**src/rtl/seq_divider_pkg.sv**
```systemverilog
// Shared types and default widths for the sequential restoring divider.
package seq_divider_pkg;

  typedef enum logic {
    IDLE = 1'b0,
    RUN  = 1'b1
  } state_t;

  localparam int DEF_DIVIDEND_W = 8;
  localparam int DEF_DIVISOR_W  = 4;

  // Iteration counter must hold the value DIVIDEND_W itself.
  function automatic int cnt_width(input int w);
    return $clog2(w + 1);
  endfunction

endpackage

```
**src/rtl/seq_divider_div_step.sv**
```systemverilog
// One combinational restoring-division iteration: shift in a dividend bit, trial-subtract the divisor.
module div_step #(
  parameter int DIVISOR_W = 4
) (
  input  logic [DIVISOR_W:0]   part,
  input  logic                 din,
  input  logic [DIVISOR_W-1:0] divisor,
  output logic [DIVISOR_W:0]   part_nxt,
  output logic                 qbit
);

  logic [DIVISOR_W+1:0] shifted;
  logic [DIVISOR_W:0]   diff;

  // A restored partial is always below the divisor, so the difference fits in DIVISOR_W+1 bits.
  assign shifted  = {part, din};
  assign diff     = shifted[DIVISOR_W:0] - {1'b0, divisor};
  assign qbit     = (shifted >= {2'b00, divisor});
  assign part_nxt = qbit ? diff : shifted[DIVISOR_W:0];

endmodule

```
**src/rtl/seq_divider.sv**
```systemverilog
// Sequential restoring divider, one quotient bit per cycle with start/done handshake.
// Optional macro SEQ_DIVIDER_DBZ_FAST_EN: a zero divisor finishes one cycle after acceptance.
module seq_divider
  import seq_divider_pkg::*;
#(
  parameter int DIVIDEND_W = DEF_DIVIDEND_W,
  parameter int DIVISOR_W  = DEF_DIVISOR_W
) (
  input  logic                  clk,
  input  logic                  rst,
  input  logic                  start,
  input  logic [DIVIDEND_W-1:0] dividend,
  input  logic [DIVISOR_W-1:0]  divisor,
  output logic                  busy,
  output logic                  done,
  output logic [DIVIDEND_W-1:0] quot,
  output logic [DIVISOR_W-1:0]  rem,
  output logic                  dbz
);

  localparam int CNT_W = cnt_width(DIVIDEND_W);

  state_t                state;
  logic [CNT_W-1:0]      cnt;
  logic [DIVISOR_W:0]    part;
  logic [DIVISOR_W:0]    part_nxt;
  logic [DIVIDEND_W-1:0] dvd;
  logic [DIVIDEND_W-2:0] qsh;
  logic [DIVISOR_W-1:0]  dsr;
  logic                  qbit;
  logic                  dsr_zero;
  logic [CNT_W-1:0]      cnt_init;

  div_step #(
    .DIVISOR_W (DIVISOR_W)
  ) u_step (
    .part     (part),
    .din      (dvd[DIVIDEND_W-1]),
    .divisor  (dsr),
    .part_nxt (part_nxt),
    .qbit     (qbit)
  );

  assign dsr_zero = (dsr == '0);

`ifdef SEQ_DIVIDER_DBZ_FAST_EN
  assign cnt_init = (divisor == '0) ? CNT_W'(1) : CNT_W'(DIVIDEND_W);
`else
  assign cnt_init = CNT_W'(DIVIDEND_W);
`endif

  always_ff @(posedge clk or posedge rst) begin
    if (rst) begin
      state <= IDLE;
      cnt   <= '0;
      part  <= '0;
      dvd   <= '0;
      qsh   <= '0;
      dsr   <= '0;
      busy  <= 1'b0;
      done  <= 1'b0;
      dbz   <= 1'b0;
      quot  <= '0;
      rem   <= '0;
    end else begin
      case (state)
        IDLE: begin
          done <= 1'b0;
          if (start) begin
            dvd   <= dividend;
            dsr   <= divisor;
            part  <= '0;
            qsh   <= '0;
            cnt   <= cnt_init;
            busy  <= 1'b1;
            state <= RUN;
            if (divisor != '0) dbz <= 1'b0;
          end
        end
        RUN: begin
          // Iteration stage: consume one dividend MSB, emit one quotient bit
          dvd  <= dvd << 1;
          part <= part_nxt;
          qsh  <= {qsh[DIVIDEND_W-3:0], qbit};
          cnt  <= cnt - CNT_W'(1);
          if (cnt == CNT_W'(1)) begin
            busy  <= 1'b0;
            done  <= 1'b1;
            state <= IDLE;
            if (dsr_zero) begin
              quot <= '1;
              rem  <= '0;
              dbz  <= 1'b1;
            end else begin
              quot <= {qsh, qbit};
              rem  <= part_nxt[DIVISOR_W-1:0];
              dbz  <= 1'b0;
            end
          end
        end
        default: state <= IDLE;
      endcase
    end
  end

endmodule

```
**config.mk**
```make
export PLATFORM = asap7
export DESIGN_NAME = seq_divider
export DESIGN_NICKNAME = d
export VERILOG_FILES = /design/src/rtl/seq_divider_pkg.sv /design/src/rtl/seq_divider_div_step.sv /design/src/rtl/seq_divider.sv
export SDC_FILE = /design/constraint.sdc
export NUM_CORES = 1
export LEC_CHECK = 0
export BUFFER_PORTS_ARGS = -buffer_cell BUFx2_ASAP7_75t_R
export CORE_ASPECT_RATIO = 1.1
export CORE_MARGIN = 1.2
export CORE_UTILIZATION = 53
export CORNER = BC
export DETAILED_ROUTE_END_ITERATION = 10
export PLACE_DENSITY = 0.88
export SYNTH_ARGS = -nofsm -noshare
export SYNTH_HDL_FRONTEND = slang
export SYNTH_HIERARCHICAL = 1
export SYNTH_MINIMUM_KEEP_SIZE = 0
export SYNTH_SLANG_ARGS = --single-unit
```
**constraint.sdc**
```tcl
# times in ps, capacitances in fF
create_clock -name clk -period 240 [get_ports clk]
set_input_delay 12 -clock clk [delete_from_list [all_inputs] [get_ports clk]]
set_output_delay 12 -clock clk [all_outputs]
set_load 1 [all_outputs]
```
**asap7_excerpts/config.mk**
```make
# Some lines of asap7/config.mk
# A value set with ?= is a default, which the design's own settings replace.
export DONT_USE_CELLS          = *x1p*_ASAP7* *xp*_ASAP7*
export DONT_USE_CELLS          += SDF* ICG*
export MIN_ROUTING_LAYER       ?= M2
export MIN_CLK_ROUTING_LAYER   ?= M4
export MAX_ROUTING_LAYER       ?= M7
```
**asap7_excerpts/tech.lef**
```lef
# Some lines of asap7/lef/asap7_tech_1x_201209.lef
LAYER M1
  TYPE ROUTING ;
  DIRECTION VERTICAL ;
  PITCH 0.036 ;
  WIDTH 0.018 ;
END M1
LAYER M2
  TYPE ROUTING ;
  DIRECTION HORIZONTAL ;
  WIDTH 0.018 ;
  PITCH 0.045 0.036 ;
END M2
LAYER M3
  TYPE ROUTING ;
  DIRECTION VERTICAL ;
  PITCH 0.036 ;
  WIDTH 0.018 ;
END M3
LAYER M4
  TYPE ROUTING ;
  DIRECTION HORIZONTAL ;
  PITCH 0.048 ;
  WIDTH 0.024 ;
END M4
LAYER M5
  TYPE ROUTING ;
  DIRECTION VERTICAL ;
  PITCH 0.048 ;
  WIDTH 0.024 ;
END M5
LAYER M6
  TYPE ROUTING ;
  DIRECTION HORIZONTAL ;
  PITCH 0.064 ;
  WIDTH 0.032 ;
END M6
LAYER M7
  TYPE ROUTING ;
  DIRECTION VERTICAL ;
  PITCH 0.064 ;
  WIDTH 0.032 ;
  TYPE ROUTING ;
  DIRECTION VERTICAL ;
END M7
# Some lines of asap7/lef/asap7sc7p5t_28_R_1x_220121a.lef
SITE asap7sc7p5t
  CLASS CORE ;
  SIZE 0.054 BY 0.270 ;
END asap7sc7p5t
```
**asap7_excerpts/setRC.tcl**
```tcl
# Some lines of asap7/setRC.tcl
# Resistance in kohm and capacitance in fF, per um of wire. Final timing uses extracted values instead.
set_layer_rc -layer M2 -resistance 4.62311E-02 -capacitance 1.84542E-01
set_layer_rc -layer M3 -resistance 3.63251E-02 -capacitance 1.53955E-01
set_layer_rc -layer M4 -resistance 2.03083E-02 -capacitance 1.89434E-01
set_layer_rc -layer M5 -resistance 1.93005E-02 -capacitance 1.71593E-01
set_layer_rc -layer M6 -resistance 1.18619E-02 -capacitance 1.76146E-01
set_layer_rc -layer M7 -resistance 1.25311E-02 -capacitance 1.47030E-01
set_wire_rc -signal -resistance 3.23151E-02 -capacitance 1.73323E-01
set_wire_rc -clock -resistance 5.13971E-02 -capacitance 1.44549E-01
```
**asap7_excerpts/cells.lib**
```liberty
/* Excerpt of the cell library that the flow read, with its values unchanged. It holds, for a
   selection of cell families, the type with the most total area after synthesis of run 1. It also
   covers part of the worst setup path after layout of run 1. Delay tables are given for some arcs
   of that path, cut to the rows and columns near its slews and loads. Of an arc's conditions, only
   those that set its delay on the path are kept. The other tables are samples, cut to their first
   index points. Units and nominal conditions, the same in each file, are given once. Other cells,
   attributes and tables are omitted. */
/* asap7/lib/NLDM/asap7sc7p5t_AO_RVT_FF_nldm_211120.lib.gz */
library (asap7sc7p5t_AO_RVT_FF_nldm_211120) {
  delay_model : table_lookup;
  capacitive_load_unit (1,ff);
  leakage_power_unit : "1pW";
  time_unit : "1ps";
  voltage_unit : "1V";
  input_threshold_pct_fall : 50;
  input_threshold_pct_rise : 50;
  nom_temperature : 0;
  nom_voltage : 0.77;
  output_threshold_pct_fall : 50;
  output_threshold_pct_rise : 50;
  slew_lower_threshold_pct_fall : 10;
  slew_lower_threshold_pct_rise : 10;
  slew_upper_threshold_pct_fall : 90;
  slew_upper_threshold_pct_rise : 90;
  operating_conditions (PVT_0P77V_0C) {
    process : 1;
    temperature : 0;
    voltage : 0.77;
  }
  lu_table_template (delay_template_7x7_x1) {
    variable_1 : input_net_transition;
    variable_2 : total_output_net_capacitance;
  }
  cell (AO21x2_ASAP7_75t_R) {
    area : 0.10206;
    pin (Y) {
      direction : output;
      function : "(A1 * A2) + (B)";
      timing () {
        related_pin : "B";
        timing_sense : positive_unate;
        timing_type : combinational;
        when : "(!A1 * A2)";
        cell_rise (delay_template_7x7_x1) {
          index_1 ("5, 10");
          index_2 ("1.44, 2.88, 5.76");
          values ( \
            "11.8225, 14.0856, 18.1421", \
            "13.3961, 15.6574, 19.7166" \
          );
        }
      }
    }
    pin (A1) {
      direction : input;
      capacitance : 0.619635;
    }
    pin (A2) {
      direction : input;
      capacitance : 0.635558;
    }
    pin (B) {
      direction : input;
      capacitance : 0.635811;
    }
  }
  cell (AOI21x1_ASAP7_75t_R) {
    area : 0.11664;
    leakage_power () {
      value : 80.7926;
    }
    pin (Y) {
      direction : output;
      function : "(!A1 * !B) + (!A2 * !B)";
    }
    pin (A1) {
      direction : input;
      capacitance : 1.23979;
    }
    pin (A2) {
      direction : input;
      capacitance : 1.08977;
    }
    pin (B) {
      direction : input;
      capacitance : 1.24162;
    }
  }
}
/* asap7/lib/NLDM/asap7sc7p5t_INVBUF_RVT_FF_nldm_220122.lib.gz */
library (asap7sc7p5t_INVBUF_RVT_FF_nldm_211120) {
  lu_table_template (delay_template_7x7_x1) {
    variable_1 : input_net_transition;
    variable_2 : total_output_net_capacitance;
  }
  cell (INVx1_ASAP7_75t_R) {
    area : 0.04374;
    leakage_power () {
      value : 32.6162;
    }
    pin (Y) {
      direction : output;
      function : "!A";
    }
    pin (A) {
      direction : input;
      capacitance : 0.683716;
    }
  }
  cell (INVx2_ASAP7_75t_R) {
    area : 0.05832;
    pin (Y) {
      direction : output;
      function : "!A";
      timing () {
        related_pin : "A";
        timing_sense : negative_unate;
        timing_type : combinational;
        cell_rise (delay_template_7x7_x1) {
          index_1 ("20, 40");
          index_2 ("1.44, 2.88, 5.76");
          values ( \
            "8.25895, 11.2629, 15.8389", \
            "10.978, 14.9511, 21.1601" \
          );
        }
      }
    }
    pin (A) {
      direction : input;
      capacitance : 1.32045;
    }
  }
}
/* asap7/lib/NLDM/asap7sc7p5t_SIMPLE_RVT_FF_nldm_211120.lib.gz */
library (asap7sc7p5t_SIMPLE_RVT_FF_nldm_250407) {
  lu_table_template (delay_template_7x7) {
    variable_1 : input_net_transition;
    variable_2 : total_output_net_capacitance;
  }
  cell (AND3x1_ASAP7_75t_R) {
    area : 0.08748;
    cell_leakage_power : 64.4823;
    leakage_power () {
      value : 64.4823;
    }
    pin (Y) {
      direction : output;
      function : "(A * B * C)";
      timing () {
        related_pin : "A";
        timing_sense : positive_unate;
        timing_type : combinational;
        cell_rise (delay_template_7x7) {
          index_1 ("10, 20");
          index_2 ("0.72, 1.44");
          values ( \
            "17.3127, 19.9042", \
            "19.8466, 22.4517" \
          );
        }
      }
    }
    pin (A) {
      direction : input;
      capacitance : 0.653322;
    }
    pin (B) {
      direction : input;
      capacitance : 0.612447;
    }
    pin (C) {
      direction : input;
      capacitance : 0.645417;
    }
  }
  cell (NOR2x2_ASAP7_75t_R) {
    area : 0.1458;
    pin (Y) {
      direction : output;
      function : "(!A * !B)";
      timing () {
        related_pin : "B";
        timing_sense : negative_unate;
        timing_type : combinational;
        cell_rise (delay_template_7x7) {
          index_1 ("5, 10, 20");
          index_2 ("1.44, 2.88, 5.76");
          values ( \
            "6.09016, 8.06951, 11.8775", \
            "7.48035, 9.57951, 13.4041", \
            "9.25752, 12.0381, 16.54" \
          );
        }
      }
    }
    pin (A) {
      direction : input;
      capacitance : 2.10831;
    }
    pin (B) {
      direction : input;
      capacitance : 2.22658;
    }
  }
  cell (OR3x1_ASAP7_75t_R) {
    area : 0.08748;
    pin (Y) {
      direction : output;
      function : "(A) + (B) + (C)";
      timing () {
        related_pin : "C";
        timing_sense : positive_unate;
        timing_type : combinational;
        cell_fall (delay_template_7x7) {
          index_1 ("5, 10");
          index_2 ("0.72, 1.44");
          values ( \
            "19.7481, 22.3152", \
            "20.6325, 23.1986" \
          );
        }
      }
    }
    pin (A) {
      direction : input;
      capacitance : 0.653695;
    }
    pin (B) {
      direction : input;
      capacitance : 0.613187;
    }
    pin (C) {
      direction : input;
      capacitance : 0.646268;
    }
  }
}
/* asap7/lib/NLDM/asap7sc7p5t_SEQ_RVT_FF_nldm_220123.lib */
library (asap7sc7p5t_SEQ_RVT_FF_nldm_220123) {
  power_lut_template (passive_power_template_7x1) {
    variable_1 : input_transition_time;
  }
  cell (DFFASRHQNx1_ASAP7_75t_R) {
    area : 0.37908;
    leakage_power () {
      value : 190.671;
    }
    pin (QN) {
      direction : output;
      function : "IQN";
    }
    pin (CLK) {
      direction : input;
      capacitance : 0.503152;
      internal_power () {
        when : "(!D * !RESETN * !SETN * !QN)";
        rise_power (passive_power_template_7x1) {
          index_1 ("5, 10, 20");
          values ( \
            "0.3345, 0.32966, 0.324972" \
          );
        }
      }
    }
    pin (D) {
      direction : input;
      capacitance : 0.623429;
    }
    pin (RESETN) {
      direction : input;
      capacitance : 0.802909;
    }
    pin (SETN) {
      direction : input;
      capacitance : 1.16446;
    }
    ff (IQN,IQNN) {
      clear : "!SETN";
      clocked_on : "CLK";
      next_state : "!D";
      preset : "!RESETN";
    }
  }
}
```
* Yosys cells after proc, flatten, opt, wreduce, memory -nomap -nowiden
Cells that the tools add are included.
Word-level totals: register bits after elaboration 44, output and inout port bits 15, word-level logic and storage cells 49
Operators by class: add/sub/neg operators 2, magnitude comparators 1, equal/unequal tests 4, multiplexer cells 24, bitwise operators 1, reduce and logical (&&, ||, !) cells 6
Operators with widths (number):
- $mux W8 | 2
- $pmux W8 S2 | 1
- $pmux W7 S2 | 1
- $mux W5 | 2
- $pmux W5 S2 | 1
- $mux W1 | 9
- $mux W4 | 2
- $pmux W1 S2 | 4
- $pmux W4 S2 | 1
- $mux W7 | 1
- $ge A6 B4 Y1 | 1
- $reduce_and A2 Y1 | 3
- $sub A5 B4 Y5 | 1
- $eq A4 B1 Y1 const B | 1
- $logic_not A4 Y1 | 1
- $ne A2 B2 Y1 const B | 2
- $reduce_bool A4 Y1 | 1
- $sub A4 B1 Y4 const B | 1
- $reduce_and A3 Y1 | 1
- $ne A2 B1 Y1 const B | 1
- $not A1 Y1 | 1

* Longest topological paths before layout
Gate-level depths: netlist of run 1.
word-level depth 4, mapped depth 11, gate-level depth less buffers 11

* By module
The synthesis of run 1 kept the hierarchy.
Modules (own cells, without submodules):
- seq_divider | times used 1, cells each 194, area each 30.283 sq um, sequential area each 16.680 sq um
- div_step | times used 1, cells each 37, area each 3.747 sq um, sequential area each 0.000 sq um

* Worst setup path after synthesis of run 1
Ideal clock, no wire load.
kind register to register, start register dsr[0], end register rem[3], setup time 14.6 ps, arrival 226.6 ps, data required time 225.4 ps, slack -1.3 ps, stages on the path, launching flop included 12, cells stage by stage DFFASRHQNx1 -> INVx2 -> INVx1 -> NOR2x1 -> FAx1 -> FAx1 -> XNOR2x2 -> OR3x1 -> INVx1 -> OR4x1 -> AND3x1 -> AO21x2
On the way: word-level cells in the longest chain between the ends 3
Ends and longest elaborated chain:
- from (decl) | RTL line seq_divider.sv:29 | logic [DIVISOR_W-1:0] dsr;
- from (signal assigned) | RTL line seq_divider.sv:71 | dsr <= divisor;
- $sub A5 B4 Y5 / $ge A6 B4 Y1 (equally long branches) | RTL line seq_divider_div_step.sv:17, seq_divider_div_step.sv:18
- $mux W5 (*) | RTL line seq_divider_div_step.sv:19 | assign part_nxt = qbit ? diff : shifted[DIVISOR_W:0];
- net part_nxt[3] | RTL line seq_divider.sv:26 | logic [DIVISOR_W:0] part_nxt;
- $mux W4 (*) | RTL line seq_divider.sv:90 | if (dsr_zero) begin
- to (signal assigned) | RTL line seq_divider.sv:96 | rem <= part_nxt[DIVISOR_W-1:0];
- to (decl) | RTL line seq_divider.sv:17 | output logic [DIVISOR_W-1:0] rem,
The timed path passes the listed nets; every way through them passes the cells marked *. A chain may end at the register's enable or synchronous reset.

* Final worst setup path of run 1
Same ends and word-level chain as after synthesis.

* Use of the excerpt's cells after synthesis of run 1
Cells by type:
- DFFASRHQNx1 | number 44, total area 16.680 sq um
- AOI21x1 | number 17, total area 1.983 sq um
- AND3x1 | number 19, total area 1.662 sq um
- INVx1 | number 33, total area 1.443 sq um
- OR3x1 | number 10, total area 0.875 sq um
- INVx2 | number 7, total area 0.408 sq um
- AO21x2 | number 3, total area 0.306 sq um
- other types (25) | number 98, total area 10.673 sq um
- all cells | number 231, total area 34.030 sq um

* Cell delays on the worst setup path of the routed design of run 1
With extracted wires. A load is pins plus wire; the timer also models wire resistance, so a delay can differ from the table's value at that load.
Launch: kind register to register, clock arrival at the launching flip-flop 41.2 ps
Arc by arc:
- DFFASRHQNx1 | timing arc CLK->QN, edges rise->fall, input wire delay 0.0 ps, input slew 31.7 ps, fanout 1, load 1.73 fF, cell delay 48.4 ps, arrival at the output 89.6 ps
- INVx2 | timing arc A->Y, edges fall->rise, input wire delay 0.2 ps, input slew 21.0 ps, fanout 2, load 2.36 fF, cell delay 10.2 ps, arrival at the output 100.1 ps
- INVx2 | timing arc A->Y, edges rise->fall, input wire delay 0.3 ps, input slew 12.7 ps, fanout 2, load 3.10 fF, cell delay 8.4 ps, arrival at the output 108.8 ps
- NOR2x2 | timing arc B->Y, edges fall->rise, input wire delay 0.3 ps, input slew 10.8 ps, fanout 2, load 2.86 fF, cell delay 9.7 ps, arrival at the output 118.7 ps
- FAx1 | timing arc A->CON, edges rise->fall, input wire delay 0.2 ps, input slew 12.9 ps, fanout 2, load 3.08 fF, cell delay 22.6 ps, arrival at the output 141.5 ps
- FAx1 | timing arc A->CON, edges fall->rise, input wire delay 0.2 ps, input slew 38.2 ps, fanout 2, load 1.93 fF, cell delay 28.3 ps, arrival at the output 170.0 ps
- XNOR2x2 | timing arc B->Y, edges rise->fall, input wire delay 0.1 ps, input slew 39.9 ps, fanout 2, load 1.45 fF, cell delay 30.3 ps, arrival at the output 200.3 ps
- OR3x1 | timing arc C->Y, edges fall->fall, input wire delay 0.1 ps, input slew 9.0 ps, fanout 1, load 0.76 fF, cell delay 20.6 ps, arrival at the output 221.0 ps
- INVx1 | timing arc A->Y, edges fall->rise, input wire delay 0.1 ps, input slew 9.1 ps, fanout 1, load 0.79 fF, cell delay 6.5 ps, arrival at the output 227.6 ps
- OR4x1 | timing arc C->Y, edges rise->rise, input wire delay 0.1 ps, input slew 7.6 ps, fanout 2, load 1.56 fF, cell delay 14.2 ps, arrival at the output 241.9 ps
- AND3x1 | timing arc A->Y, edges rise->rise, input wire delay 0.2 ps, input slew 12.1 ps, fanout 1, load 0.69 fF, cell delay 17.7 ps, arrival at the output 259.7 ps
- AO21x2 | timing arc B->Y, edges rise->rise, input wire delay 0.1 ps, input slew 9.7 ps, fanout 1, load 0.73 fF, cell delay 12.2 ps, arrival at the output 272.0 ps
At the end point: arrival 272.0 ps, data required time 269.3 ps, slack -2.7 ps

==> results.ini, run 1 <==
[global_route]
grt_start_max_net_pins = 45
grtUsageTotal = 0.0729
grt_overflow_total = 0
grt_pass1_vias = 2278
grt_pass1_wl_um = 1020

[timing]
skew_ps = 4.42
hold_ws_ps = 0.938
worst_slack_ps = -2.70
worst_pin_slew_ps = 118
fmax_mhz = 4120
layout_min_cycle_time_ps = 243
setup_viol = 2
slew-limit-headroom = 0.631
rsz0062_at_grt = true
hold_viol = 0
drv_slew = 0
fin_crit_sh = 1.01
tns_ps = -3.10

[route]
routedWlPerCell_um = 1.60
dr.pass1.iters = 4
antenna_left = 0
vias = 2417
route.detailed.drc = 0
drtIter0Drc = 53
vias_per_cell = 6.31
routed_wl_um = 613

[die]
start_util = 0.556
num_rows = 30
core_area_sq_um = 61.2
io_pins = 30
die_height_um = 10.8
die_x_um = 10.0
dieArea_sq_um = 108

[placed_design]
dp_slack_ps = 1.62
placed_area_sq_um = 38.9
portBuffers = 29
numPlacedInstances = 355
place_hpwl_um = 397
routabilityCongestion = 0.526

[logic_synthesis]
synth_area_per_cell_sq_um = 0.147
netlist_instances = 231
yosysUniqueCellTypes = 32
yosysWarningCount = 33
synth-seq-area-share = 0.490
synth-seq-cells = 44
synth.cell_area_sq_um = 34.0

[hold_path]
hp-class = in -> async

[finish]
layout_commonest_cell = BUFx2
final_area_sq_um = 41.2
layout.cells.non_filler = 383
nets = 339
antenna_cells = 0
drive_gt1_frac = 0.347
mostFrequentLayoutCells = BUFx2, DFFASRHQNx1, TIEHIx1
syn_to_final_growth_pct = 21.1

[run]
maxCapViolCount = 0

[pwr]
p_per_area_nw_per_um2 = 39400
p_leak_nw = 19.2
vdd_ir_drop_max_v = 0.00927

[critical_path]
crit_arrival_ps = 272
worstPathCellList = INVx2 -> INVx2 -> NOR2x2 -> FAx1 -> FAx1 -> XNOR2x2 -> OR3x1 -> INVx1 -> OR4x1 -> AND3x1 -> AO21x2
slowest_stage = DFFASRHQNx1
cp-start-kind = flip-flop
critical_path_class = reg -> reg
endpoint_kind = flip-flop
cp_data_required_time_ps = 269
cp_max_fo = 2
max_stage_delay_ps = 48

[clock_tree]
cts_tree = done
cts_max_level = 2
clock_path_buffers = 2
cts_sinks = 44
cts_inserted_buffers = 5
clk_pin_slew_ps = 32
clock_latency_ps = 42
cts_root_buffer = BUFx2

[run_status]
status = finished, violations left
violations = setup timing

==> layout make-up <==
| type | count | area, sq um |
|---|---|---|
| Tap cell | 60 | 1.75 |
| Clock inverter | 2 | 0.175 |
| Fill cell | 320 | 20.0 |
| Multi-Input combinational cell | 133 | 14.2 |
| Sequential cell | 44 | 16.7 |
| Inverter | 41 | 1.97 |
| Tie cell | 44 | 1.92 |
| Clock buffer | 6 | 0.539 |
| Timing Repair Buffer | 53 | 4.01 |
==> sequential cells by signal, summed over array words and instances (netlist names) <==
signal and cells:
dvd 8, quot 8, qsh 7, part 5, cnt 4, dsr 4, rem 4, busy 1
dbz 1, done 1, state 1
==> cell families (layout without fill, tap and decap cells) <==
| kind of cell | count (synthesis) | in the layout | synth area share |
|---|---|---|---|
| buf+inv | 53 | 102 | 0.0938 |
| xor+xnor | 4 | 4 | 0.0189 |
| compound gates | 66 | 66 | 0.214 |
| simple gates | 59 | 59 | 0.162 |
| fa+ha+maj | 4 | 4 | 0.0197 |
| other cells | 1 | 44 | 0.00129 |
| flops | 44 | 44 | 0.490 |
==> path summary, 6_finish.rpt <==
check | startpoint | to | slack [ps] | cells after the start
max in group asynchronous | rst | qsh[5]$_DFFE_PP0P_ | 199 | 4
min in group clk | divisor[3] | dsr[3]$_DFFE_PP0P_ | 6 | 4
hold / removal | rst | dvd[3]$_DFFE_PP0P_ | 0.9 | 4
setup / recovery | dsr[0]$_DFFE_PP0P_ | rem[3]$_DFFE_PP0P_ | -3 | 11
setup reg to reg | dsr[0]$_DFFE_PP0P_ | rem[3]$_DFFE_PP0P_ | -3 | 11
hold reg to reg | qsh[5]$_DFFE_PP0P_ | qsh[6]$_DFFE_PP0P_ | 36 | 1
==> Yosys cell counts <==
| master | number | area share |
|---|---|---|
| BUFx3 | 1 | 0.0026 |
| NAND2x1 | 13 | 0.033 |
| AO211x2 | 1 | 0.0069 |
| INVx1 | 33 | 0.042 |
| OA21x2 | 9 | 0.027 |
| AO21x1 | 13 | 0.033 |
| OR4x2 | 1 | 0.0034 |
| FAx1 | 2 | 0.012 |
| AND4x2 | 1 | 0.0034 |
| XNOR2x2 | 3 | 0.014 |
| AO21x2 | 3 | 0.0090 |
| AND4x1 | 2 | 0.0060 |
| OR3x1 | 10 | 0.026 |
| MAJx2 | 2 | 0.0077 |
| AND3x1 | 19 | 0.049 |
| INVx2 | 7 | 0.012 |
| TIEHIx1 | 1 | 0.0013 |
| OA211x2 | 10 | 0.034 |
| INVx4 | 1 | 0.0026 |
| OR3x2 | 1 | 0.0030 |
| XOR2x2 | 1 | 0.0047 |
| BUFx2 | 6 | 0.013 |
| OR2x2 | 4 | 0.010 |
| AOI21x1 | 17 | 0.058 |
| AND5x2 | 1 | 0.0086 |
| AND2x2 | 2 | 0.0051 |
| OR4x1 | 3 | 0.0090 |
| OAI21x1 | 12 | 0.041 |
| BUFx6f | 5 | 0.021 |
| AO22x2 | 1 | 0.0043 |
| DFFASRHQNx1 | 44 | 0.49 |
| NOR2x1 | 2 | 0.0051 |
==> metrics by stage <==
step	total power, mW	util
floorplan	1.33	-
global placement	1.42	0.635
detailed placement	1.43	0.635
CTS	1.59	0.666
global route	1.69	0.673
finish	1.62	0.673
==> power breakdown <==
group	internal [mW]	switching, mW	leakage (nW)
registers	0.478	0.112	5.15
clock network	0.0530	0.0974	0.500
logic	0.440	0.443	13.6
==> worst max-delay path: cells and delay by family, from the launching register on <==
family | cells | cell delay (ps)
and+or+nand+nor | 4 | 62
AOI/OAI and AO/OA | 1 | 12
adders and majority gates | 2 | 51
DFF | 1 | 48
xor gates and xnor gates | 1 | 30
buffers and inverters | 3 | 25
==> routing by layer <==
layer | track usage | wire (um) | vias to the layer above
M3 | 0.152 | 315 | 186
M1 | - | - | 899
M6 | 0 | 0 | 0
M2 | 0.153 | 200 | 1303
M5 | 0.0314 | 35 | 0
M7 | 0 | 0 | -
M4 | 0.0200 | 62 | 29
==> timing repair <==
| item | CTS | global route |
|---|---|---|
| pin swaps | 4 | 4 |
| endpoints found under the setup margin | 4 | 4 |
| hold endpoints to repair | 44 | 0 |
| gates resized for setup | 0 | 2 |
| setup buffers | 2 | 4 |
| hold buffers | 14 | 0 |
Note: power is estimated with default switching activity, not from simulation.
==> run 2: changes to the inputs <==
--- a/config.mk
+++ b/config.mk
@@ -7,3 +7,5 @@
 export LEC_CHECK = 0
+export ABC_AREA = 1
 export BUFFER_PORTS_ARGS = -buffer_cell BUFx2_ASAP7_75t_R
+export CAP_MARGIN = 30
 export CORE_ASPECT_RATIO = 1.1
--- a/constraint.sdc
+++ b/constraint.sdc
@@ -4,2 +4,2 @@
 set_output_delay 12 -clock clk [all_outputs]
-set_load 1 [all_outputs]
+set_load 10 [all_outputs]
==> run 2 against run 1 <==
The run now ends clean. Clock power barely moved. Via count fell by 3.8%. Worst hold slack improved by 3.4 ps. Global-route usage fell by 0.44 points. Setup slack improved by 16 ps. Sequential share of layout area fell by 1.9 points. Final cell count rose by 5.5%. Fmax rose by 6.9%. Combinational power rose by 26%.
==> results.ini, run 2 <==
[run_status]
status = finished, final reports clean

[finish]
top_regs = dvd (8), quot (8), qsh (7)
layout_commonest_cell = BUFx2
drive_gt1_frac = 0.254
nets = 359
syn_to_final_growth_pct = 20.3
nFillCells = 322
mostFrequentLayoutCells = BUFx2, INVx1, DFFASRHQNx1, TIEHIx1, NOR2x1
antenna_cells = 0

[route]
vias = 2326
drtIter0Drc = 43
routedWlPerCell_um = 1.46
route.detailed.drc = 0
vias_per_cell = 5.76
routed_wl_um = 589
dr.pass1.iters = 2
antenna_left = 0

[logic_synthesis]
yosysWarningCount = 33
synth.largest_area_cell = DFFASRHQNx1
synth-seq-cells = 44
synth-seq-area-share = 0.464
synth-main-ff-cell = DFFASRHQNx1
yosys-top-cells-area = DFFASRHQNx1, AO22x1, NOR2x1
synth.most_common_cell = INVx1
synth.cell_area_sq_um = 35.9
async_reset_ff_frac = 1.00
synth_top_area_share = 0.464
yosysUniqueCellTypes = 28
netlist_instances = 247
synth_area_per_cell_sq_um = 0.146
ys_top_cells_by_count = INVx1, DFFASRHQNx1, NOR2x1

[placed_design]
place_hpwl_um = 446
dp_slack_ps = 14.9
routabilityCongestion = 0.529
portBuffers = 29

[critical_path]
cp_data_required_time_ps = 269
crit_arrival_ps = 256
critical_path_class = reg -> reg
cp_max_fo = 3
cp-start-kind = flip-flop
endpoint_kind = flip-flop

[run]
maxCapViolCount = 0

[pwr]
p_leak_nw = 19.5
vdd_ir_drop_max_v = 0.00928
p_per_area_nw_per_um2 = 41500

[timing]
skew_ps = 3.93
fin_crit_sh = 0.946
fmax_mhz = 4400
rsz0062_at_grt = false
hold_viol = 0
layout_min_cycle_time_ps = 227
slew-limit-headroom = 0.613
worst_slack_ps = 12.9
tns_ps = 0
drv_slew = 0
setup_viol = 0
worst_pin_slew_ps = 124

[die]
die_x_um = 10.3
die_height_um = 11.0
start_util = 0.552
io_pins = 30
dieArea_sq_um = 113
core_area_sq_um = 65.1
num_rows = 31

[clock_tree]
cts_root_buffer = BUFx2
cts.repair.resized = 0
cts_tree = done
clock_path_buffers = 2
cts_max_level = 2
clk_pin_slew_ps = 29
cts_inserted_buffers = 5
cts_setup_buffers = 0
cts_sinks = 44
clock_latency_ps = 40

[global_route]
grt_overflow_total = 0
grt_start_max_net_pins = 26
grt_pass1_wl_um = 1030
grtUsageTotal = 0.0685
grt_pass1_vias = 2364

[hold_path]
hp-class = in -> reg

[run 2: report_power, final]
group / internal [mW] / switching [mW]
Clock: 0.0595 / 0.0891
Combinational: 0.436 / 0.673
Sequential: 0.454 / 0.0822
[run 2: worst paths after layout]
kind	start	to	slack, ps	depth (start not counted)
max	dsr[0]$_DFFE_PP0P_	rem[3]$_DFFE_PP0P_	13	11
min	dividend[5]	dvd[5]$_DFFE_PP0P_	4	4
max reg2reg	dsr[0]$_DFFE_PP0P_	rem[3]$_DFFE_PP0P_	13	11
min reg2reg	quot[3]$_DFFE_PP0P_	quot[3]$_DFFE_PP0P_	38	1
max in group asynchronous	rst	state$_DFF_PP0_	168	4
min in group asynchronous	rst	qsh[2]$_DFFE_PP0P_	8	3
[run 2: per-layer routing]
| layer | wire length, um | share of wire | global-route usage |
|---|---|---|---|
| M7 | 0 | 0 | 0 |
| M4 | 55 | 0.093 | 0.0250 |
| M3 | 314 | 0.53 | 0.148 |
| M6 | 0 | 0 | 0 |
| M5 | 10 | 0.017 | 0.0131 |
| M2 | 208 | 0.35 | 0.146 |
[run 2: area by class of cell]
cell class                      count  area [sq um]  area share
Sequential cell                    44          16.7       0.386
Timing Repair Buffer               54          4.07      0.0941
Multi-Input combinational cell    135          15.0       0.346
Inverter                           58          3.12      0.0722
Clock buffer                        6         0.598      0.0138
Tie cell                           44          1.92      0.0445
Tap cell                           62          1.81      0.0418
Clock inverter                      1        0.0875     0.00202
[run 2: timing repair]
item | in CTS | in global routing
endpoints found under the hold margin | 31 | 0
hold buffers | 20 | 0
setup endpoints to repair | 0 | 0
[run 2: logic make-up after synthesis]
group / after synthesis / synth area share
compound gates: 68 / 0.211
fa+ha+maj: 2 / 0.0114
simple gates: 58 / 0.162
other cells: 1 / 0.00122
flops: 44 / 0.464
xor+xnor: 7 / 0.0312
buf+inv: 67 / 0.118
[run 2: worst max-delay path, cell delays in order, from the launching register on]
cell and delay, ps:
DFFASRHQNx1 46, INVx1 13, INVx1 10, NOR2x1 10
FAx1 30, FAx1 24, XOR2x2 31, AOI21x1 7
NOR2x1 8, AND2x2 17, NAND2x1 8, OAI22x1 12
[run 2: per-stage QoR]
stage               utilization  hold slack [ps]  cells  power (mW)  instance area (sq um)
finish                    0.664             4.37    404        1.79                   43.2
global route              0.664             2.32    404        1.86                   43.2
CTS                       0.664             3.64    404        1.80                   43.2
detailed placement        0.631             26.9    377        1.65                   41.1
global placement          0.631             26.9    377        1.63                   41.1
floorplan                     -             14.9    290        1.54                   37.8
==> run 3: changes to the inputs <==
- RECOVER_POWER: unset -> 100
==> run 3 against run 2 <==
Design area fell by 0.67%. Routed wire length rose by 0.17%. Critical path depth did not move. Sequential cell count did not move. Register-to-register slack barely moved. Sequential share of layout area rose by 0.26 points. Power fell by 0.34%. Count of clock-buffer cells in the layout did not move. Highest routed layer unchanged.
==> results.ini, run 3 (synthesized netlist as in run 2, its figures left out) <==
[run_status]
status = finished, final reports clean

[placed_design]
routabilityCongestion = 0.529
dp_slack_ps = 14.9
portBuffers = 29
placed_area_sq_um = 41.1
numPlacedInstances = 377
place_hpwl_um = 446

[route]
wl_m4_um = 53
wl_m2_um = 209
route.detailed.drc = 0
vias_per_cell = 5.75
routedWlPerCell_um = 1.46
dr.pass1.iters = 2
drtIter0Drc = 58
routed_wl_um = 590
antenna_left = 0
vias = 2322
highest_layer = M5
m3_length_um = 317

[die]
dieArea_sq_um = 113
die_height_um = 11.0
io_pins = 30
num_rows = 31
core_area_sq_um = 65.1
start_util = 0.552
die_x_um = 10.3

[timing]
rsz0062_at_grt = false
worst_slack_ps = 12.1
setup_viol = 0
hold_ws_ps = 4.25
tns_ps = 0
fmax_mhz = 4390
fin_crit_sh = 0.950
layout_min_cycle_time_ps = 228
skew_ps = 3.98
worst_pin_slew_ps = 119
slew-limit-headroom = 0.628
drv_slew = 0
hold_viol = 0

[pwr]
finalPower_mw = 1.79
p_per_area_nw_per_um2 = 41600
p_leak_nw = 19.1
vdd_ir_drop_max_v = 0.00927

[critical_path]
cp-start-kind = flip-flop
endpoint_kind = flip-flop
cp_max_fo = 3
crit_arrival_ps = 256
r2r-end = rem[3]$_DFFE_PP0P_
cp_data_required_time_ps = 268
r2r_slack_ps = 12
critical_path_class = reg -> reg
timing.rr.start = dsr[0]$_DFFE_PP0P_
worst_r2r_path_depth = 11

[hold_path]
min_to = dvd[5]$_DFFE_PP0P_
hp-class = in -> reg
min_from = dividend[5]
whs_path_depth = 4

[global_route]
grt_overflow_total = 0
grt_pass1_wl_um = 1030
grt_pass1_vias = 2364
grt_start_max_net_pins = 26
grtUsageTotal = 0.0685

[finish]
multi_input_area_sq_um = 14.8
regArea_sq_um = 16.7
syn_to_final_growth_pct = 19.5
mostFrequentLayoutCells = BUFx2, INVx1, DFFASRHQNx1, TIEHIx1, NOR2x1
post-route-util = 0.660
final_area_sq_um = 43.0
antenna_cells = 0
layout_commonest_cell = BUFx2
layout.cells.non_filler = 404
nFillCells = 328
nets = 359
top_regs = dvd (8), quot (8), qsh (7)
drive_gt1_frac = 0.251

[clock_tree]
clk_pin_slew_ps = 29
clock_path_buffers = 2
clock_latency_ps = 41
cts_tree = done
cts_max_level = 2
cts_inserted_buffers = 5
cts_sinks = 44
cts_root_buffer = BUFx2
cts.repair.resized = 0

[run]
maxCapViolCount = 0

## run 3: how the worst max path moves through the flow
stage / end / from / slack (ps)
2_1_floorplan: rem[3]$_DFFE_PP0P_ / dsr[0]$_DFFE_PP0P_ / 6
3_3_place_gp: rem[3]$_DFFE_PP0P_ / dsr[0]$_DFFE_PP0P_ / 20
3_5_place_dp: rem[3]$_DFFE_PP0P_ / dsr[0]$_DFFE_PP0P_ / 15
4_1_cts: rem[3]$_DFFE_PP0P_ / dsr[0]$_DFFE_PP0P_ / 12
5_1_grt: rem[3]$_DFFE_PP0P_ / dsr[0]$_DFFE_PP0P_ / 4
6_report: rem[3]$_DFFE_PP0P_ / dsr[0]$_DFFE_PP0P_ / 12
## run 3: critical path: stages (launching register included)
cell	delay (ps)
DFFASRHQNx1	46
INVx1	13
INVx1	10
NOR2x1	10
FAx1	30
FAx1	24
XOR2x2	31
AOI21x1	7
NOR2x1	8
AND2x2	17
NAND2x1	8
OAI22x1	12
## run 3: per-layer routing
metal	global-route usage	vias to the layer above
M6	0	0
M2	0.146	1288
M7	0	-
M4	0.0250	13
M1	-	912
M3	0.148	109
M5	0.0131	0
## run 3: final cells by class
cell class              instances  share of cell area
repair buffers                 54              0.0927
clock inverters                 1             0.00204
inverters                      58              0.0706
tie cells                      44              0.0448
well taps                      62              0.0421
multi-input cells             135               0.346
clock buffers                   6              0.0139
flip-flops and latches         44               0.388
## run 3: report_power, final
group	leakage, nW	switching [mW]	internal (mW)
registers	5.01	0.0821	0.454
logic	13.6	0.668	0.435
clock network	0.511	0.0895	0.0595
## run 3: timing repair
action                                 4_1_cts  5_1_grt
hold buffers                                20        0
setup buffers                                0        0
endpoints found under the hold margin       31        0
